--- src/rtl/game_timer_if.sv ---
// game_timer_if: control inputs and status outputs of the game timer
interface game_timer_if;
  logic        start_n;
  logic        pause;
  logic        collision;
  logic        game_state;
  logic [31:0] game_time;
  logic        sec_tick;
  logic        time_sat;
  modport master(output start_n, pause, collision, input game_state, game_time, sec_tick, time_sat);
  modport slave(input start_n, pause, collision, output game_state, game_time, sec_tick, time_sat);
endinterface

--- src/rtl/game_timer.sv ---
// game_timer: start-key synchronizer, IDLE/RUN/PAUSE/OVER FSM and saturating seconds counter (clk_50M, rst, bus: start_n/pause/collision in, game_state/game_time/sec_tick/time_sat out)
module game_timer #(
  parameter int CLK_FREQ = 50000000,
  parameter int MAX_TIME = 99
) (
  input logic         clk_50M,
  input logic         rst,
  game_timer_if.slave bus
);
  typedef enum logic [1:0] {IDLE, RUN, PAUSE, OVER} state_t;
  state_t      r_state;
  logic        r_s1, r_s2, r_s3;
  logic [2:0]  r_vld;
  logic [25:0] r_presc;
  logic [6:0]  r_time;
  logic        r_tick, r_gs;
  logic        w_start, w_live, w_wrap;
  // r_vld blocks the false edge seen when the key is already held low as the idle-high reset values flush out
  assign w_start = r_vld[2] & r_s3 & ~r_s2;
  assign w_live  = (r_state == RUN) || (r_state == PAUSE);
  assign w_wrap  = r_presc == 26'(CLK_FREQ - 1);
  always_ff @(posedge clk_50M) begin
    if (rst) begin
      r_state <= IDLE;
      r_s1    <= 1'b1;
      r_s2    <= 1'b1;
      r_s3    <= 1'b1;
      r_vld   <= '0;
      r_presc <= '0;
      r_time  <= '0;
      r_tick  <= 1'b0;
      r_gs    <= 1'b0;
    end else begin
      r_s1   <= bus.start_n;
      r_s2   <= r_s1;
      r_s3   <= r_s2;
      r_vld  <= {r_vld[1:0], 1'b1};
      r_tick <= 1'b0;
      if (w_live) begin
        if (bus.collision) begin
          r_state <= OVER;
          r_gs    <= 1'b0;
          r_presc <= '0;
        end else if (bus.pause) r_state <= PAUSE;
        else begin
          r_state <= RUN;
          r_presc <= w_wrap ? '0 : r_presc + 26'd1;
          if (w_wrap && r_time < 7'(MAX_TIME)) begin
            r_time <= r_time + 7'd1;
            r_tick <= 1'b1;
          end
        end
      end else if (w_start && !(r_state == OVER && bus.collision)) begin
        r_state <= RUN;
        r_gs    <= 1'b1;
        r_time  <= '0;
        r_presc <= '0;
      end
    end
  end
  assign bus.game_state = r_gs;
  assign bus.game_time  = {25'd0, r_time};
  assign bus.sec_tick   = r_tick;
  assign bus.time_sat   = r_time == 7'(MAX_TIME);
endmodule

--- src/flat_wrapper.sv ---
// flat-port wrapper written by rule: the top's interface ports become plain ports
module game_timer_flat 
#(
  parameter int CLK_FREQ = 50000000,
  parameter int MAX_TIME = 99
)
  (clk_50M, rst, bus_start_n, bus_pause, bus_collision, bus_game_state, bus_game_time, bus_sec_tick, bus_time_sat);
  game_timer_if bus_i ();
  input logic clk_50M;
  input logic rst;
  input wire logic [$bits(bus_i.start_n)-1:0] bus_start_n;
  input wire logic [$bits(bus_i.pause)-1:0] bus_pause;
  input wire logic [$bits(bus_i.collision)-1:0] bus_collision;
  output wire logic [$bits(bus_i.game_state)-1:0] bus_game_state;
  output wire logic [$bits(bus_i.game_time)-1:0] bus_game_time;
  output wire logic [$bits(bus_i.sec_tick)-1:0] bus_sec_tick;
  output wire logic [$bits(bus_i.time_sat)-1:0] bus_time_sat;
  assign bus_i.start_n = bus_start_n;
  assign bus_i.pause = bus_pause;
  assign bus_i.collision = bus_collision;
  assign bus_game_state = bus_i.game_state;
  assign bus_game_time = bus_i.game_time;
  assign bus_sec_tick = bus_i.sec_tick;
  assign bus_time_sat = bus_i.time_sat;
  game_timer #(.CLK_FREQ(CLK_FREQ), .MAX_TIME(MAX_TIME)) u_core (.clk_50M(clk_50M), .rst(rst), .bus(bus_i));
endmodule
--- config.mk ---
export PLATFORM = asap7
export DESIGN_NAME = game_timer_flat
export DESIGN_NICKNAME = d
export VERILOG_FILES = /design/src/rtl/game_timer_if.sv /design/src/rtl/game_timer.sv /design/src/flat_wrapper.sv
export SDC_FILE = /design/constraint.sdc
export NUM_CORES = 1
export LEC_CHECK = 0
export BUFFER_PORTS_ARGS = -buffer_cell BUFx2_ASAP7_75t_R
export CORE_ASPECT_RATIO = 1.4
export CORE_MARGIN = 1
export CORE_UTILIZATION = 62
export CORNER = TC
export CTS_CLUSTER_SIZE = 10
export DETAILED_ROUTE_END_ITERATION = 16
export MAX_ROUTING_LAYER = M5
export PLACE_DENSITY = 0.87
export SLEW_MARGIN = 30
export SYNTH_ARGS = -nofsm -noshare
export SYNTH_HDL_FRONTEND = slang
export SYNTH_SLANG_ARGS = --single-unit
export TNS_END_PERCENT = 1
--- constraint.sdc ---
# times in ps, capacitances in fF
create_clock -name clk_50M -period 480 [get_ports clk_50M]
set_input_delay 24 -clock clk_50M [delete_from_list [all_inputs] [get_ports clk_50M]]
set_output_delay 24 -clock clk_50M [all_outputs]
set_load 1 [all_outputs]
### Yosys cells after proc, flatten, opt, wreduce, memory -nomap -nowiden

Index checks and enable logic that the tools add are counted.

* flip-flop bits (word level): 43
* output and inout port bits: 35
* logic and storage cells: 56

* add/subtract/negate cells: 2
* magnitude comparators: 1
* equal/unequal tests: 10
* multiplexer cells: 19
* bitwise logic cells: 4
* reductions and logical operators: 10

Operators with widths (count)
* 26-bit 2-to-1 mux: 5
* 7-bit 2-to-1 mux: 5
* 26-bit by 1-bit adder with 26-bit output, second input constant: 1
* 26-bit equality test, second input constant: 1
* 2-bit 2-to-1 mux: 4
* 2-bit inequality test, second input constant: 4
* 7-bit by 1-bit adder with 7-bit output, second input constant: 1
* 7-bit equality test, second input constant: 1
* 7-bit < comparator, second input constant: 1
* 1-bit 2-to-1 mux: 5
* 2-bit equality test, second input constant: 2
* 2-bit AND reduction: 2
* 4-bit AND reduction: 1
* 4-bit OR reduction: 1
* 1-bit logical AND: 3
* 3-bit inequality test, second input constant: 1
* 1-bit AND: 2
* 2-bit by 1-bit equality test with 1-bit output, second input constant: 1
* 1-bit inverter: 2
* 2-bit nonzero test: 1
* 1-bit zero test: 1
* 1-bit logical OR: 1

### Logic depth before layout (Yosys ltp)

Gate-level depths: netlist of the first run.

* word-level depth: 6
* depth in mapped cells: 8

### Least setup slack after synthesis of the first run

No wires, ideal clock.

* path kind: register -> register
* start: register u_core.r_presc[2]
* end: register u_core.r_presc[16]
* setup time: 6.8 ps
* arrival time: 302.1 ps
* data required time: 473.2 ps
* slack: 171.1 ps
* stages on the path, launching flop included: 7
* path buffers: 1
* clock period less this slack: 308.9 ps
* cells stage by stage: DFFHQNx1 > OR5x1 > OR2x2 > OR5x2 > AO32x1 > BUFx6f > OA211x2

* word-level cells in the longest chain between the ends: 5

RTL lines
* start, declared: RTL line game_timer.sv:14 `logic [25:0] r_presc;`
* start signal, assigned: RTL line game_timer.sv:47 `r_presc <= w_wrap ? '0 : r_presc + 26'd1;`
* 26-bit by 1-bit adder with 26-bit output or 26-bit equality test (tied branches): RTL line game_timer.sv:47, game_timer.sv:21
* 26-bit 2-to-1 mux *: RTL line game_timer.sv:47
* 26-bit 2-to-1 mux *: RTL line game_timer.sv:44 `end else if (bus.pause) r_state <= PAUSE;`
* 26-bit 2-to-1 mux *: RTL line game_timer.sv:40 `if (bus.collision) begin`
* 26-bit 2-to-1 mux *: RTL line game_timer.sv:39 `if (w_live) begin`

Mark *: on every way between the ends. The rest lies on a longest branch, timed or not. The select of a mux whose other input is x is not followed.
A chain may end at the register's enable or synchronous reset.

### Worst setup path after layout of the first run

* start: register u_core.r_presc[19]
* end: register u_core.r_presc[3]

* word-level cells in the longest chain between the ends: 5

RTL lines
* 26-bit equality test: RTL line game_timer.sv:21 `assign w_wrap = r_presc == 26'(CLK_FREQ - 1);`
* 26-bit 2-to-1 mux: RTL line game_timer.sv:47
* 26-bit 2-to-1 mux: RTL line game_timer.sv:44
* 26-bit 2-to-1 mux: RTL line game_timer.sv:40
* 26-bit 2-to-1 mux: RTL line game_timer.sv:39

Every way passes these cells. The select of a mux whose other input is x is not followed.

==> impl_results.html, run 1 <==
<table>
<tr><th>Metric</th><th>Value</th></tr>
<tr><th colspan="2">Clocking</th></tr>
<tr><td>Deepest level of the CTS H-tree</td><td>2</td></tr>
<tr><td>Worst-skew pair later-pin latency</td><td>59 ps</td></tr>
<tr><td>CTS sink cnt</td><td>43</td></tr>
<tr><td>CTS root buf</td><td>BUFx2_ASAP7_75t_R</td></tr>
<tr><td>Maximum buffer depth of the clock tree</td><td>2</td></tr>
<tr><td>Total clock buffers created by CTS</td><td>5</td></tr>
<tr><td>TritonCTS clock tree</td><td>built</td></tr>
<tr><td>Clock-pin slew on the worst setup and hold paths</td><td>between 40 and 50 ps</td></tr>
<tr><th colspan="2">STA</th></tr>
<tr><td>Fin crit share</td><td>0.790</td></tr>
<tr><td>Worst-Margin Slew</td><td>118 ps</td></tr>
<tr><td>Clock skew</td><td>7.02 ps</td></tr>
<tr><td>Slew Viols, Final</td><td>0</td></tr>
<tr><td>Peak Freq</td><td>2640 MHz</td></tr>
<tr><td>Setup violations, final</td><td>0</td></tr>
<tr><td>RSZ-0062 raised after global routing</td><td>false</td></tr>
<tr><td>Worst slew margin</td><td>0.631</td></tr>
<tr><td>Fin Setup TNS</td><td>0 ps</td></tr>
<tr><td>Post-route minimum period</td><td>379 ps</td></tr>
<tr><td>Final Hold Fails</td><td>0</td></tr>
<tr><th colspan="2">Pwr</th></tr>
<tr><td>Leak</td><td>approximately 33 nW</td></tr>
<tr><td>Power density over the cells</td><td>5840 nW/um2</td></tr>
<tr><td>VDD IR max</td><td>1560 uV</td></tr>
<tr><th colspan="2">Critical path</th></tr>
<tr><td>Critical path endpoint category</td><td>register</td></tr>
<tr><td>Worst r2r src</td><td>u_core.r_presc[19]$_SDFFE_PP0P_</td></tr>
<tr><td>Family with the most delay on the worst path</td><td>simple AND/OR/NAND/NOR gates</td></tr>
<tr><td>Critical path class</td><td>register to register</td></tr>
<tr><td>R2R setup slack</td><td>101 ps</td></tr>
<tr><td>Critical path required time</td><td>539 ps</td></tr>
<tr><td>Delay of the slowest cell on the worst path</td><td>~83 ps</td></tr>
<tr><td>CP Data Arrival Time</td><td>438 ps</td></tr>
<tr><td>Critical path launch point type</td><td>register</td></tr>
<tr><td>Buffers and inverters on the worst path</td><td>1</td></tr>
<tr><td>Worst path cell trace</td><td>OR3x1, OR4x1, OR5x2, AO32x1, BUFx3, AND3x2</td></tr>
<tr><td>Worst-path fanout max</td><td>17</td></tr>
<tr><td>Cell count of the worst reg-to-reg path</td><td>6</td></tr>
<tr><td>Slowest stage cell on the critical path</td><td>DFFHQNx1_ASAP7_75t_R</td></tr>
<tr><td>Capture point of the worst reg-to-reg path</td><td>u_core.r_presc[3]$_SDFFE_PP0P_</td></tr>
<tr><th colspan="2">Placed design</th></tr>
<tr><td>Number of placed instances with taps included</td><td>345</td></tr>
<tr><td>Number of I/O port buffers</td><td>14</td></tr>
<tr><td>DP HPWL</td><td>between 400 and 500 um</td></tr>
<tr><td>Routability congestion estimate from global placement</td><td>0.583</td></tr>
<tr><th colspan="2">Routing</th></tr>
<tr><td>Count of routing violations after the opening detailed-route iteration</td><td>53</td></tr>
<tr><td>DR DRC count</td><td>0</td></tr>
<tr><td>Wire length reported by the detailed router</td><td>roughly 590 um</td></tr>
<tr><td>Wire length on M2</td><td>215 um</td></tr>
<tr><td>DR WL M3</td><td>318 um</td></tr>
<tr><td>Routed wire per std cell</td><td>1.66 um</td></tr>
<tr><td>DR vias</td><td>2440</td></tr>
<tr><td>ANT nets after route</td><td>0</td></tr>
<tr><td>Vias/cell</td><td>6.82</td></tr>
<tr><td>M4 routed wirelength</td><td>roughly 42 um</td></tr>
<tr><td>Detailed-routing iteration count for the pre-antenna-repair pass</td><td>2</td></tr>
<tr><th colspan="2">Synth</th></tr>
<tr><td>Cells taking the most area after synthesis</td><td>DFFHQNx1_ASAP7_75t_R (35%), BUFx2_ASAP7_75t_R (7.1%), AND4x2_ASAP7_75t_R (5.2%), OR3x1_ASAP7_75t_R (5.1%), OAI21x1_ASAP7_75t_R (3.6%)</td></tr>
<tr><td>Synthesized area</td><td>35.8 um2</td></tr>
<tr><td>Async S/R FF share, synth</td><td>0</td></tr>
<tr><td>Top post-synthesis cells by count</td><td>DFFHQNx1_ASAP7_75t_R (43), BUFx2_ASAP7_75t_R (35), INVx1_ASAP7_75t_R (25), OR3x1_ASAP7_75t_R (21), AND4x2_ASAP7_75t_R (16)</td></tr>
<tr><td>Number of register bits inferred by synthesis</td><td>43</td></tr>
<tr><td>Area fraction of the dominant cell type after synthesis</td><td>0.350</td></tr>
<tr><td>Number of standard cells after synthesis</td><td>280</td></tr>
<tr><td>Most frequent cell after synthesis</td><td>DFFHQNx1_ASAP7_75t_R</td></tr>
<tr><td>Mean cell area of the mapped netlist</td><td>0.128 um2</td></tr>
<tr><td>Cell taking the most area after synthesis</td><td>DFFHQNx1_ASAP7_75t_R</td></tr>
<tr><td>Prevailing post-synth register cell</td><td>DFFHQNx1_ASAP7_75t_R</td></tr>
<tr><td>Count of unique library cells instantiated by Yosys</td><td>33</td></tr>
<tr><td>Sequential-to-total area share from yosys stat</td><td>0.350</td></tr>
<tr><td>Synthesis warning total</td><td>1</td></tr>
<tr><th colspan="2">Final layout</th></tr>
<tr><td>Diode count</td><td>0</td></tr>
<tr><td>Share of post-route cells with drive strength above 1</td><td>0.337</td></tr>
<tr><td>Synthesis-to-layout area growth</td><td>6.28%</td></tr>
<tr><td>Final #Nets</td><td>roughly 300</td></tr>
<tr><td>Final Instance Count excl. Fillers</td><td>358</td></tr>
<tr><th colspan="2">Floorplan</th></tr>
<tr><td>Rows</td><td>32</td></tr>
<tr><td>Floorplan die area</td><td>92.5 um2</td></tr>
<tr><td>IO Count</td><td>40</td></tr>
<tr><td>Core region area</td><td>55.1 um2</td></tr>
<tr><td>Initial Util</td><td>0.650</td></tr>
<tr><td>Chip Width</td><td>8.42 um</td></tr>
<tr><td>Die height</td><td>between 10 and 15 um</td></tr>
<tr><th colspan="2">Hold path</th></tr>
<tr><td>Number of stages on the worst hold path</td><td>3</td></tr>
<tr><td>Worst Hold Launch</td><td>bus_pause</td></tr>
<tr><td>Worst min path class</td><td>input pin to register</td></tr>
<tr><td>Worst hold endpoint</td><td>u_core.r_state[1]$_SDFFE_PP0P_</td></tr>
<tr><th colspan="2">Job</th></tr>
<tr><td>Reported max-cap violation count</td><td>0</td></tr>
<tr><th colspan="2">GRT</th></tr>
<tr><td>Remaining global-route overflow</td><td>0</td></tr>
<tr><td>Total routing usage reported by global routing</td><td>0.105</td></tr>
<tr><td>Number of global-route vias before repair</td><td>2292</td></tr>
<tr><td>Global-route wire length before repair</td><td>972 um</td></tr>
<tr><td>Pin count of the biggest net entering global routing</td><td>30</td></tr>
<tr><th colspan="2">Outcome</th></tr>
<tr><td>Outcome</td><td>completed</td></tr>
</table>
==> per-layer routing <==
| layer | track usage | share of wire |
|---|---|---|
| M2 | 0.166 | 0.36 |
| M3 | 0.173 | 0.54 |
| M4 | 0.0226 | 0.071 |
| M5 | 0.0278 | 0.029 |
| M6 | - | 0 |
| M7 | - | 0 |
==> cells in the final DEF, fill, tap and decap left out, drive strengths merged, types with 3 or more instances in the layout <==
cell type,instances
AO32,5
OR2,11
OA211,7
NAND2,5
TIELO,25
DFFHQN,43
OR5,7
AND2,3
AO21,12
NOR2,8
OA21,8
AOI21,4
INV,27
BUF,26
AND3,19
AOI211,6
OAI21,11
OR4,9
AND4,18
XOR2,5
OR3,21
XNOR2,5
==> cell type report <==
cell class	count	area [um2]
Timing Repair Buffer	21	1.56
Tap cell	64	1.87
Fill cell	290	17.0
Clock inverter	3	0.539
Tie cell	25	1.09
Clock buffer	5	0.365
Inverter	25	1.09
Sequential cell	43	12.5
Multi-Input combinational cell	172	19.0
==> worst min-delay path: stages <==
cell and delay [ps]:
BUFx2_ASAP7_75t_R 16, OR3x1_ASAP7_75t_R 34, AND3x1_ASAP7_75t_R 19
==> what timing repair did <==
action,CTS,global route
setup buffers,0,0
resized for setup,0,0
hold buffers,5,0
endpoints found under the hold margin,5,0
==> where the power goes <==
group	switching [mW]	total [mW]	internal [mW]
Clock	0.0410	0.0562	0.0153
Combinational	0.0340	0.0515	0.0175
Sequential	0.00406	0.114	0.110
Total	0.0790	0.222	0.143
==> state kept, by name, summed over array words and instances, names as in the netlist <==
register               count
u_core.r_s3                1
u_core.r_state             2
u_core.bus.sec_tick        1
u_core.r_s1                1
u_core.r_s2                1
u_core.r_time              7
u_core.r_vld               3
u_core.r_presc            26
u_core.bus.game_state      1
==> how the worst max path moves through the flow <==
stage | from | to | slack (ps) | depth (start not counted)
after floorplan | u_core.r_presc[2]$_SDFFE_PP0P_ | u_core.r_presc[16]$_SDFFE_PP0P_ | 171 | 6
after global placement | u_core.r_presc[19]$_SDFFE_PP0P_ | u_core.r_presc[6]$_SDFFE_PP0P_ | 116 | 6
after detailed placement | u_core.r_presc[19]$_SDFFE_PP0P_ | u_core.r_presc[6]$_SDFFE_PP0P_ | 115 | 6
after CTS | u_core.r_presc[19]$_SDFFE_PP0P_ | u_core.r_presc[3]$_SDFFE_PP0P_ | 105 | 6
after global routing | u_core.r_presc[19]$_SDFFE_PP0P_ | u_core.r_presc[4]$_SDFFE_PP0P_ | 96 | 6
final | u_core.r_presc[19]$_SDFFE_PP0P_ | u_core.r_presc[3]$_SDFFE_PP0P_ | 101 | 6
==> metrics by stage <==
stage	total power, mW	worst slack [ps]	instance area (um2)	hold slack, ps	util
floorplan	0.177	171	36.8	19.5	-
global placement	0.169	116	36.8	44.6	0.668
detailed placement	0.169	115	36.8	45.1	0.668
CTS	0.222	105	38.0	9.83	0.691
global route	0.228	95.6	38.0	8.46	0.691
finish	0.222	101	38.0	10.9	0.691
==> kinds of logic (layout without fill, tap and decap cells) <==
logic type,after synthesis,count (layout),share of synthesized area
AOI/OAI and AO/OA,57,57,0.195
other,1,25,0.00122
DFF,43,43,0.350
and+or+nand+nor,105,105,0.290
buffers and inverters,64,54,0.118
xor gates and xnor gates,10,10,0.0448
(Power assumes the default switching activity.)
==> run 2, diff against run 1 <==
--- a/config.mk
+++ b/config.mk
@@ -8,12 +8,12 @@
 export BUFFER_PORTS_ARGS = -buffer_cell BUFx2_ASAP7_75t_R
 export CORE_ASPECT_RATIO = 1.4
 export CORE_MARGIN = 1
-export CORE_UTILIZATION = 62
+export CORE_UTILIZATION = 58
 export CORNER = TC
 export CTS_CLUSTER_SIZE = 10
 export DETAILED_ROUTE_END_ITERATION = 16
 export MAX_ROUTING_LAYER = M5
-export PLACE_DENSITY = 0.87
+export PLACE_DENSITY = 0.82
 export SLEW_MARGIN = 30
 export SYNTH_ARGS = -nofsm -noshare
 export SYNTH_HDL_FRONTEND = slang
==> constraint.sdc (replaced) <==
# times in ps, capacitances in fF
create_clock -name clk_50M -period 380 [get_ports clk_50M]
set_input_delay 19 -clock clk_50M [delete_from_list [all_inputs] [get_ports clk_50M]]
set_output_delay 19 -clock clk_50M [all_outputs]
set_load 1 [all_outputs]
==> run 2 against run 1 <==
Compared with the run above:
- critical path depth stayed put
- non-clock buffer count is 6 higher
- sequential cell count stayed put
- sequential share of layout area is 0.63 points lower
- clock power is 26% higher
- power is 29% higher
- combinational power is 37% higher
- cell area is 2.0% higher
- first-iteration DRC count is 13% lower
- clock skew is 0.83 ps lower
- critical endpoint is now u_core.r_presc[6]$_SDFFE_PP0P_
==> impl_results.html, run 2 (synthesis gave the netlist of run 1 again) <==
<table>
<tr><th>Metric</th><th>Value</th></tr>
<tr><th colspan="2">Outcome</th></tr>
<tr><td>Outcome</td><td>completed (unchanged)</td></tr>
<tr><th colspan="2">Placed design</th></tr>
<tr><td>Number of I/O port buffers</td><td>14 (unchanged)</td></tr>
<tr><td>DP HPWL</td><td>438 um (was 432 um)</td></tr>
<tr><td>Number of placed instances with taps included</td><td>352 (was 345)</td></tr>
<tr><td>Post-placement setup slack</td><td>38.1 ps (was 115 ps)</td></tr>
<tr><td>Post-place instance area</td><td>37.1 um2 (was 36.8 um2)</td></tr>
<tr><td>Routability congestion estimate from global placement</td><td>0.562 (was 0.583)</td></tr>
<tr><th colspan="2">Clocking</th></tr>
<tr><td>TritonCTS clock tree</td><td>built (unchanged)</td></tr>
<tr><td>CTS sink cnt</td><td>43 (unchanged)</td></tr>
<tr><td>Number of gates given a new drive strength after cts</td><td>0 (unchanged)</td></tr>
<tr><td>Number of buffers inserted to repair setup after CTS</td><td>0 (unchanged)</td></tr>
<tr><td>Hold buffer count at CTS</td><td>6 (was 5)</td></tr>
<tr><td>CTS root buf</td><td>BUFx2_ASAP7_75t_R (unchanged)</td></tr>
<tr><td>Clock-pin slew on the worst setup and hold paths</td><td>48 ps (about the same)</td></tr>
<tr><td>Maximum buffer depth of the clock tree</td><td>2 (unchanged)</td></tr>
<tr><td>Total clock buffers created by CTS</td><td>5 (unchanged)</td></tr>
<tr><td>Worst-skew pair later-pin latency</td><td>58 ps (was 59 ps)</td></tr>
<tr><td>Deepest level of the CTS H-tree</td><td>2 (unchanged)</td></tr>
<tr><th colspan="2">Floorplan</th></tr>
<tr><td>Die height</td><td>11.3 um (was 11.0 um)</td></tr>
<tr><td>Initial Util</td><td>0.592 (was 0.650)</td></tr>
<tr><td>Rows</td><td>34 (was 32)</td></tr>
<tr><td>Core region area</td><td>60.5 um2 (was 55.1 um2)</td></tr>
<tr><td>Floorplan die area</td><td>97.5 um2 (was 92.5 um2)</td></tr>
<tr><td>Chip Width</td><td>8.64 um (was 8.42 um)</td></tr>
<tr><td>IO Count</td><td>40 (unchanged)</td></tr>
<tr><th colspan="2">Final layout</th></tr>
<tr><td>Most used cells in the layout excluding fill and tap cells</td><td>DFFHQNx1_ASAP7_75t_R (43), INVx1_ASAP7_75t_R (25), TIELOx1_ASAP7_75t_R (25), BUFx2_ASAP7_75t_R (25), OR3x1_ASAP7_75t_R (21) (was DFFHQNx1_ASAP7_75t_R (43), INVx1_ASAP7_75t_R (25), TIELOx1_ASAP7_75t_R (25), BUFx2_ASAP7_75t_R (24), OR3x1_ASAP7_75t_R (21))</td></tr>
<tr><td>Largest reg by FF count</td><td>u_core.r_presc (unchanged)</td></tr>
<tr><td>Finished Cell Area</td><td>38.8 um2 (was 38.0 um2)</td></tr>
<tr><td>Largest registers</td><td>u_core.r_presc x26, u_core.r_time x7, u_core.r_vld x3 (unchanged)</td></tr>
<tr><td>Final #Nets</td><td>304 (was 298)</td></tr>
<tr><td>Share of post-route cells with drive strength above 1</td><td>0.350 (was 0.337)</td></tr>
<tr><td>Final Instance Count excl. Fillers</td><td>368 (was 358)</td></tr>
<tr><td>Leading cell type in the layout, fill and taps excluded</td><td>DFFHQNx1_ASAP7_75t_R (unchanged)</td></tr>
<tr><td>Diode count</td><td>0 (unchanged)</td></tr>
<tr><td>Flip-flop count of the largest register, all copies and words added</td><td>26 (unchanged)</td></tr>
<tr><td>Synthesis-to-layout area growth</td><td>8.35% (was 6.28%)</td></tr>
<tr><td>Number of filler instances in the final layout</td><td>329 (was 290)</td></tr>
<tr><th colspan="2">Routing</th></tr>
<tr><td>DR WL M3</td><td>322 um (was 318 um)</td></tr>
<tr><td>ANT nets after route</td><td>0 (unchanged)</td></tr>
<tr><td>Vias/cell</td><td>6.73 (was 6.82)</td></tr>
<tr><td>M4 routed wirelength</td><td>39 um (was 42 um)</td></tr>
<tr><td>Count of routing violations after the opening detailed-route iteration</td><td>46 (was 53)</td></tr>
<tr><td>Wire length reported by the detailed router</td><td>600 um (was 593 um)</td></tr>
<tr><td>Routed wire per std cell</td><td>1.63 um (was 1.66 um)</td></tr>
<tr><td>DR vias</td><td>2475 (was 2440)</td></tr>
<tr><td>DR DRC count</td><td>0 (unchanged)</td></tr>
<tr><td>Detailed-routing iteration count for the pre-antenna-repair pass</td><td>3 (was 2)</td></tr>
<tr><td>Highest layer used for signal routing</td><td>M5 (unchanged)</td></tr>
<tr><td>Wire length on M2</td><td>211 um (was 215 um)</td></tr>
<tr><th colspan="2">STA</th></tr>
<tr><td>RSZ-0062 raised after global routing</td><td>false (unchanged)</td></tr>
<tr><td>Worst slew margin</td><td>0.656 (was 0.631)</td></tr>
<tr><td>Fin Setup TNS</td><td>0 ps (unchanged)</td></tr>
<tr><td>Clock skew</td><td>6.19 ps (was 7.02 ps)</td></tr>
<tr><td>Post-route minimum period</td><td>350 ps (was 379 ps)</td></tr>
<tr><td>Worst-Margin Slew</td><td>110 ps (was 118 ps)</td></tr>
<tr><td>Setup violations, final</td><td>0 (unchanged)</td></tr>
<tr><td>Fin crit share</td><td>0.920 (was 0.790)</td></tr>
<tr><td>Slew Viols, Final</td><td>0 (unchanged)</td></tr>
<tr><td>Final WS setup</td><td>30.4 ps (was 101 ps)</td></tr>
<tr><td>Final Hold Fails</td><td>0 (unchanged)</td></tr>
<tr><td>Peak Freq</td><td>2860 MHz (was 2640 MHz)</td></tr>
<tr><th colspan="2">Critical path</th></tr>
<tr><td>Critical path launch point type</td><td>register (unchanged)</td></tr>
<tr><td>CP Data Arrival Time</td><td>410 ps (was 438 ps)</td></tr>
<tr><td>Critical path class</td><td>register to register (unchanged)</td></tr>
<tr><td>Critical path required time</td><td>441 ps (was 539 ps)</td></tr>
<tr><td>Critical path endpoint category</td><td>register (unchanged)</td></tr>
<tr><td>Worst-path fanout max</td><td>13 (was 17)</td></tr>
<tr><th colspan="2">Pwr</th></tr>
<tr><td>Overall Power</td><td>0.286 mW (was 0.222 mW)</td></tr>
<tr><td>Power density over the cells</td><td>7370 nW/um2 (was 5840 nW/um2)</td></tr>
<tr><td>VDD IR max</td><td>2320 uV (was 1560 uV)</td></tr>
<tr><td>Leak</td><td>33.6 nW (was 32.6 nW)</td></tr>
<tr><th colspan="2">GRT</th></tr>
<tr><td>Remaining global-route overflow</td><td>0 (unchanged)</td></tr>
<tr><td>Total routing usage reported by global routing</td><td>0.100 (was 0.105)</td></tr>
<tr><td>Global-route wire length before repair</td><td>998 um (was 972 um)</td></tr>
<tr><td>Pin count of the biggest net entering global routing</td><td>31 (was 30)</td></tr>
<tr><td>Number of global-route vias before repair</td><td>2389 (was 2292)</td></tr>
<tr><th colspan="2">Hold path</th></tr>
<tr><td>Worst min path class</td><td>input pin to register (unchanged)</td></tr>
<tr><th colspan="2">Job</th></tr>
<tr><td>Reported max-cap violation count</td><td>0 (unchanged)</td></tr>
</table>
-- run 2: changes by cell type in the layout (fill, tap and decap cells not counted), sizes merged --
cell	delta
BUF	+6
-- run 2: area by class of cell --
type / instances / area [um2] / share of cell area
multi-input cells: 172 / 19.0 / 0.489
flip-flops and latches: 43 / 12.5 / 0.323
repair buffers: 27 / 2.19 / 0.0564
well taps: 68 / 1.98 / 0.0511
inverters: 25 / 1.09 / 0.0282
tie cells: 25 / 1.09 / 0.0282
clock inverters: 3 / 0.539 / 0.0139
clock buffers: 5 / 0.365 / 0.00940
-- run 2: critical path: stages, from the launching register on --
cell,delay (ps)
DFFHQNx1_ASAP7_75t_R,69
OR5x1_ASAP7_75t_R,63
OR2x2_ASAP7_75t_R,31
OR5x2_ASAP7_75t_R,64
AO32x1_ASAP7_75t_R,57
BUFx3_ASAP7_75t_R,40
AND4x2_ASAP7_75t_R,24
-- run 2: final timing paths --
path / from / end / slack [ps] / cells past startpoint
max: u_core.r_presc[2]$_SDFFE_PP0P_ / u_core.r_presc[6]$_SDFFE_PP0P_ / 30 / 6
min: bus_pause / u_core.r_state[1]$_SDFFE_PP0P_ / 9 / 3
max reg2reg: u_core.r_presc[2]$_SDFFE_PP0P_ / u_core.r_presc[6]$_SDFFE_PP0P_ / 30 / 6
min reg2reg: u_core.r_s1$_SDFF_PP1_ / u_core.r_s2$_SDFF_PP1_ / 45 / 1
-- run 2: report_power, final --
group / internal (mW) / switching, mW
logic: 0.0266 / 0.0440
registers: 0.139 / 0.00500
clock network: 0.0193 / 0.0516
-- run 2: per-stage QoR --
stage           util  hold WS (ps)
2_1_floorplan      -          14.5
3_3_place_gp   0.614          39.6
3_5_place_dp   0.614          39.9
4_1_cts        0.636          7.00
5_1_grt        0.641          6.03
6_report       0.641          9.16
-- run 2: routing by layer --
metal | up-vias | GRT usage
M7 | - | -
M6 | 0 | -
M5 | 0 | 0.0303
M4 | 27 | 0.0188
M3 | 139 | 0.176
M2 | 1315 | 0.146
M1 | 994 | -
